## src/rtl/pll_lock_monitor_if.sv

```systemverilog
// Status/control bundle between the PLL lock monitor (slave) and whoever drives/observes it (master).
// The heartbeat signal exists only when LOCK_MON_HEARTBEAT_EN is defined.
interface pll_lock_monitor_if #(
  parameter int CNT_WIDTH = 8
);
  logic                 locked_in;
  logic                 clear_errors;
  logic                 sys_reset_out;
  logic                 ready;
  logic [CNT_WIDTH-1:0] loss_count;
  logic                 loss_sticky;
`ifdef LOCK_MON_HEARTBEAT_EN
  logic                 heartbeat;

  modport master (
    output locked_in,
    output clear_errors,
    input  sys_reset_out,
    input  ready,
    input  loss_count,
    input  loss_sticky,
    input  heartbeat
  );

  modport slave (
    input  locked_in,
    input  clear_errors,
    output sys_reset_out,
    output ready,
    output loss_count,
    output loss_sticky,
    output heartbeat
  );
`else
  modport master (
    output locked_in,
    output clear_errors,
    input  sys_reset_out,
    input  ready,
    input  loss_count,
    input  loss_sticky
  );

  modport slave (
    input  locked_in,
    input  clear_errors,
    output sys_reset_out,
    output ready,
    output loss_count,
    output loss_sticky
  );
`endif
endinterface

```

## src/rtl/pll_lock_monitor.sv

```systemverilog
// PLL lock qualifier and downstream system-reset generator with loss-of-lock statistics.
// Optional heartbeat output enabled by defining LOCK_MON_HEARTBEAT_EN.
module pll_lock_monitor #(
  parameter int SYNC_STAGES   = 2,
  parameter int STABLE_CYCLES = 1024,
  parameter int HOLD_CYCLES   = 16,
  parameter int CNT_WIDTH     = 8,
  parameter int HB_BITS       = 24
) (
  input logic               clock,
  input logic               reset,
  pll_lock_monitor_if.slave bus
);

  localparam int MAX_CYCLES = (STABLE_CYCLES > HOLD_CYCLES) ? STABLE_CYCLES : HOLD_CYCLES;
  localparam int CW         = $clog2(MAX_CYCLES + 1);

  localparam logic [CW-1:0] STABLE_LAST = CW'(STABLE_CYCLES - 1);
  localparam logic [CW-1:0] HOLD_LAST   = CW'(HOLD_CYCLES - 1);

  localparam logic [1:0] ST_WAIT_LOCK = 2'd0;
  localparam logic [1:0] ST_STABILIZE = 2'd1;
  localparam logic [1:0] ST_HOLD      = 2'd2;
  localparam logic [1:0] ST_RUN       = 2'd3;

  if (SYNC_STAGES < 2 || STABLE_CYCLES < 1 || HOLD_CYCLES < 1 || CNT_WIDTH < 1 || HB_BITS < 1)
  begin : g_bad_params
    $error("pll_lock_monitor: illegal parameter value");
  end

  // ---------------------------------------------------------------------------
  // Lock synchroniser
  // ---------------------------------------------------------------------------
  logic [SYNC_STAGES-1:0] sync_reg;
  logic                   lock_s;

  always_ff @(posedge clock or posedge reset) begin
    if (reset) begin
      sync_reg <= '0;
    end else begin
      sync_reg <= {sync_reg[SYNC_STAGES-2:0], bus.locked_in};
    end
  end

  assign lock_s = sync_reg[SYNC_STAGES-1];

  // ---------------------------------------------------------------------------
  // Qualification FSM
  // ---------------------------------------------------------------------------
  logic [1:0]    state_reg;
  logic [1:0]    state_next;
  logic [CW-1:0] cnt_reg;
  logic [CW-1:0] cnt_next;
  logic          loss_event;

  always_comb begin
    state_next = state_reg;
    cnt_next   = cnt_reg;
    loss_event = 1'b0;
    case (state_reg)
      ST_WAIT_LOCK: begin
        if (lock_s) begin
          state_next = ST_STABILIZE;
          cnt_next   = '0;
        end
      end
      ST_STABILIZE: begin
        if (!lock_s) begin
          state_next = ST_WAIT_LOCK;
          cnt_next   = '0;
        end else if (cnt_reg == STABLE_LAST) begin
          state_next = ST_HOLD;
          cnt_next   = '0;
        end else begin
          cnt_next = cnt_reg + 1'b1;
        end
      end
      ST_HOLD: begin
        if (!lock_s) begin
          state_next = ST_WAIT_LOCK;
          cnt_next   = '0;
        end else if (cnt_reg == HOLD_LAST) begin
          state_next = ST_RUN;
          cnt_next   = '0;
        end else begin
          cnt_next = cnt_reg + 1'b1;
        end
      end
      ST_RUN: begin
        if (!lock_s) begin
          state_next = ST_WAIT_LOCK;
          cnt_next   = '0;
          loss_event = 1'b1;
        end
      end
      default: begin
        state_next = ST_WAIT_LOCK;
        cnt_next   = '0;
      end
    endcase
  end

  // ---------------------------------------------------------------------------
  // Loss-of-lock statistics; a loss coinciding with clear_errors still counts once
  // ---------------------------------------------------------------------------
  logic [CNT_WIDTH-1:0] loss_count_reg;
  logic [CNT_WIDTH-1:0] loss_count_next;
  logic                 loss_sticky_reg;
  logic                 loss_sticky_next;

  always_comb begin
    loss_count_next  = loss_count_reg;
    loss_sticky_next = loss_sticky_reg;
    if (loss_event) begin
      loss_sticky_next = 1'b1;
      if (bus.clear_errors) begin
        loss_count_next = CNT_WIDTH'(1);
      end else if (!(&loss_count_reg)) begin
        loss_count_next = loss_count_reg + 1'b1;
      end
    end else if (bus.clear_errors) begin
      loss_count_next  = '0;
      loss_sticky_next = 1'b0;
    end
  end

  // ---------------------------------------------------------------------------
  // State and output registers; outputs are decoded from state_next so they
  // change on the same edge as the state register
  // ---------------------------------------------------------------------------
  logic sys_reset_reg;
  logic ready_reg;

  always_ff @(posedge clock or posedge reset) begin
    if (reset) begin
      state_reg       <= ST_WAIT_LOCK;
      cnt_reg         <= '0;
      sys_reset_reg   <= 1'b1;
      ready_reg       <= 1'b0;
      loss_count_reg  <= '0;
      loss_sticky_reg <= 1'b0;
    end else begin
      state_reg       <= state_next;
      cnt_reg         <= cnt_next;
      sys_reset_reg   <= (state_next != ST_RUN);
      ready_reg       <= (state_next == ST_RUN);
      loss_count_reg  <= loss_count_next;
      loss_sticky_reg <= loss_sticky_next;
    end
  end

  assign bus.sys_reset_out = sys_reset_reg;
  assign bus.ready         = ready_reg;
  assign bus.loss_count    = loss_count_reg;
  assign bus.loss_sticky   = loss_sticky_reg;

`ifdef LOCK_MON_HEARTBEAT_EN
  // Divider runs only while the next state is RUN, so the blink stops with ready.
  logic [HB_BITS-1:0] hb_cnt_reg;
  logic               hb_reg;

  always_ff @(posedge clock or posedge reset) begin
    if (reset) begin
      hb_cnt_reg <= '0;
      hb_reg     <= 1'b0;
    end else if (state_next != ST_RUN) begin
      hb_cnt_reg <= '0;
      hb_reg     <= 1'b0;
    end else begin
      hb_cnt_reg <= hb_cnt_reg + 1'b1;
      if (&hb_cnt_reg) begin
        hb_reg <= ~hb_reg;
      end
    end
  end

  assign bus.heartbeat = hb_reg;
`endif

endmodule

```

## src/flat_wrapper.sv

```systemverilog
// flat-port wrapper written by rule: the top's interface ports become plain ports
module pll_lock_monitor_flat 
#(
  parameter int SYNC_STAGES   = 2,
  parameter int STABLE_CYCLES = 1024,
  parameter int HOLD_CYCLES   = 16,
  parameter int CNT_WIDTH     = 8,
  parameter int HB_BITS       = 24
)
  (clock, reset, bus_locked_in, bus_clear_errors, bus_sys_reset_out, bus_ready, bus_loss_count, bus_loss_sticky);
  pll_lock_monitor_if #(.CNT_WIDTH(CNT_WIDTH)) bus_i ();
  input logic clock;
  input logic reset;
  input wire logic [$bits(bus_i.locked_in)-1:0] bus_locked_in;
  input wire logic [$bits(bus_i.clear_errors)-1:0] bus_clear_errors;
  output wire logic [$bits(bus_i.sys_reset_out)-1:0] bus_sys_reset_out;
  output wire logic [$bits(bus_i.ready)-1:0] bus_ready;
  output wire logic [$bits(bus_i.loss_count)-1:0] bus_loss_count;
  output wire logic [$bits(bus_i.loss_sticky)-1:0] bus_loss_sticky;
  assign bus_i.locked_in = bus_locked_in;
  assign bus_i.clear_errors = bus_clear_errors;
  assign bus_sys_reset_out = bus_i.sys_reset_out;
  assign bus_ready = bus_i.ready;
  assign bus_loss_count = bus_i.loss_count;
  assign bus_loss_sticky = bus_i.loss_sticky;
  pll_lock_monitor #(.SYNC_STAGES(SYNC_STAGES), .STABLE_CYCLES(STABLE_CYCLES), .HOLD_CYCLES(HOLD_CYCLES), .CNT_WIDTH(CNT_WIDTH), .HB_BITS(HB_BITS)) u_core (.clock(clock), .reset(reset), .bus(bus_i));
endmodule
```

## config.mk

```make
export PLATFORM = ihp-sg13g2
export DESIGN_NAME = pll_lock_monitor_flat
export DESIGN_NICKNAME = d
export VERILOG_FILES = /design/src/rtl/pll_lock_monitor_if.sv /design/src/rtl/pll_lock_monitor.sv /design/src/flat_wrapper.sv
export SDC_FILE = /design/constraint.sdc
export NUM_CORES = 1
export LEC_CHECK = 0
export ABC_AREA = 1
export BUFFER_PORTS_ARGS = -buffer_cell sg13g2_buf_1
export CORE_AREA = 20 20 93 96
export DETAILED_ROUTE_END_ITERATION = 10
export DIE_AREA = 0 0 113 116
export GPL_ROUTABILITY_DRIVEN = 0
export PLACE_DENSITY = 0.69
export SLEW_MARGIN = 15
export SYNTH_ARGS = -nofsm -noshare
export SYNTH_HDL_FRONTEND = slang
export SYNTH_SLANG_ARGS = --single-unit
```

## constraint.sdc

```tcl
create_clock -name clock -period 1 [get_ports clock]
set_input_delay 0.05 -clock clock [delete_from_list [all_inputs] [get_ports clock]]
set_output_delay 0.05 -clock clock [all_outputs]
set_load 0.01 [all_outputs]
```

==> metrics.md <==
| Metric | Value |
|---|---|
| Diodes inserted | `0` |
| Starting Density | `0.4468` |
| Flip-flop count of the largest register after layout | `11` |
| Drt initial violations | `43` |
| Die width | `~110 um` |
| Crit path required time | `1.08 ns` |
| CP Capture Type | `register` |
| Register area share after synthesis | `0.5476` |
| WL per Instance | `about 19 um` |
| Place WS | `roughly 0.047 ns` |
| Max Clock Skew | `approximately 0.0069 ns` |
| Detailed Place HPWL | `around 2700 um` |
| Dpl cells | `174` |
| Min Tclk post-route | `roughly 1 ns` |
| Share of post-route cells with drive strength above 1 | `0.1649` |
| CTS Sinks | `26` |
| Worst path max stage delay | `around 0.2 ns` |
| Largest net degree at the start of global routing | `9` |
| Number of remaining DRC errors | `0` |
| Design area | `~2700 um^2` |
| Syn avg cell area | `about 15 um^2` |
| Number of global-route vias before repair | `~1.1k` |
| Least-Margin Pin Slew | `about 0.23 ns` |
| Finished Core Util | `0.5180` |
| Yosys top cell by area | `dfrbpq_1` |
| Power Dens Cells | `between 700 and 800 nW/um^2` |
| Finish-stage setup viols | `0` |
| CTS tree | `done` |
| Drt via density | `approximately 6` |
| Routed vias | `1136` |
| First-pass GRT wire length | `~5900 um` |
| IO Pins | `15` |
| Warnings, synthesis | `1` |
| Cts bufs inserted | `5` |
| Top cells by area, synth | `dfrbpq_1, nand2_1, nand3_1` |
| Antenna Violating Nets Remaining | `0` |
| Final hold violation count | `0` |
| Total gr overflow | `0` |
| Clk pin slew, worst setup/hold paths | `approximately 0.050 ns` |
| Clock buffer depth | `2` |
| CP Launch Type | `register` |
| 1st-pass router iterations | `4` |
| Worst-path maximum fanout | `5` |
| Buffers added on ports | `14` |
| Antenna violations before repair | `0` |
| Slew HR | `0.9065` |
| CP Data Arrival Time | `1.07 ns` |
| Mapped cell area | `between 2000 and 2500 um^2` |
| Final Max Tran Viols | `0` |
| Fmax | `~1000 MHz` |
| Max-fanout violation count | `0` |
| Dpl cell area | `around 2500 um^2` |
| Worst-skew pair later-pin latency | `approximately 0.20 ns` |
| Fin crit share | `0.9819` |
| Mapped Nets | `between 150 and 200` |
| # Taps | `0` |
| Layout area overhead | `15.91%` |
| Max VDD drop | `roughly 5.7 mV` |
| Hold WS | `between 0.02 and 0.03 ns` |
| Mapped Cells | `between 150 and 200` |
| Core Box Area | `5206 um^2` |
| DIE AREA | `between 10000 and 15000 um^2` |
| Crit path kind | `register to register` |
| Number of H-tree levels | `2` |
| Final setup margin | `approximately 0.018 ns` |
| Total leakage power | `between 0.15 and 0.2 uW` |
| CP top delay family | `simple AND/OR/NAND/NOR gates` |
| Post-Route WL | `around 3700 um` |
| Buf+Inv Stages, Crit Path | `1` |
| Worst Hold Class | `input port to register` |
| Die H | `116 um` |
| Root Buffer | `buf_4` |
| Most common cell after layout, fill and taps aside | `buf_1` |
| Post-Layout Cell Count | `about 190` |
| CP Cell Sequence | `nand2_2, nor3_2, buf_1, nand4_1, nand3_1, nand2_1` |
| Slowest stage cell on the critical path | `dfrbpq_2` |
| Max-Cap Viols | `0` |
| Status | `complete, no violations` |
| Share of the synthesized area in the top cell type | `0.5476` |
| Fin nets | `just under 200` |
| FF+latch count, synth | `26` |
| Row cnt | `19` |
| Count of different cell masters after synthesis | `20` |
| GRT Overall Usage | `0.03950` |
| Most frequent cells in the layout | `buf_1, nand2_1, inv_1, dfrbpq_1, nand3_1` |
synth_stat cells, drive strengths merged:
cell    instances
xnor2           1
nand3          19
nand2b          6
a21o            1
nand4           4
a21oi           6
o21ai          10
and2            1
nor2           14
nor3            3
dfrbpq         26
or2             1
nand2          36
inv            23
nor2b           3
metrics by stage:
stage,TNS [ns],power [uW]
floorplan,0,1477
global placement,0,1493
detailed placement,0,1496
CTS,0,1908
global route,-0.1092,1959
finish,0,1906
metal layers:
metal   track usage  routed length (um)
Metal5            0                  17
Metal4            0                  81
Metal3      0.06488                1589
Metal2      0.09626                2006
power breakdown:
part | switching, uW | internal, uW | total [uW]
registers | 6.84 | 1420 | 1420
logic | 45.4 | 19.9 | 65.3
clock network | 228 | 191 | 419
cell type report:
| class | instances | area (um^2) |
|---|---|---|
| clock inverters | 2 | 10.89 |
| repair buffers | 33 | 252.2 |
| multi-input cells | 105 | 945.3 |
| clock buffers | 5 | 72.58 |
| flip-flops and latches | 26 | 1283 |
| fillers | 303 | 2509 |
| inverters | 23 | 132.5 |
worst paths after layout:
path	depth (start not counted)	from	slack, ns	to
max	6	u_core.cnt_reg[3]	0.02	u_core.state_reg[0]
min	2	bus_clear_errors	0.03	u_core.bus.loss_count[7]
max reg2reg	6	u_core.cnt_reg[3]	0.02	u_core.state_reg[0]
min reg2reg	0	u_core.sync_reg[0]	0.19	u_core.sync_reg[1]
max in group asynchronous	3	reset	0.53	u_core.bus.loss_count[0]
min in group asynchronous	2	reset	0.16	u_core.cnt_reg[4]
cell families after synthesis:
family                 share of synthesized area
flip-flops                                0.5476
AO/OA/AOI/OAI                            0.06786
buffers and inverters                    0.05460
AND/OR/NAND/NOR                           0.3237
XOR/XNOR                                0.006240
what timing repair did:
action                                  in CTS  in global routing
hold buffers                                 1                  0
endpoints found under the setup margin       0                 11
setup buffers                                0                 12
resized for setup                            0                 15
hold endpoints to repair                     1                  0
No activity file was read; power rests on OpenSTA's default activity.
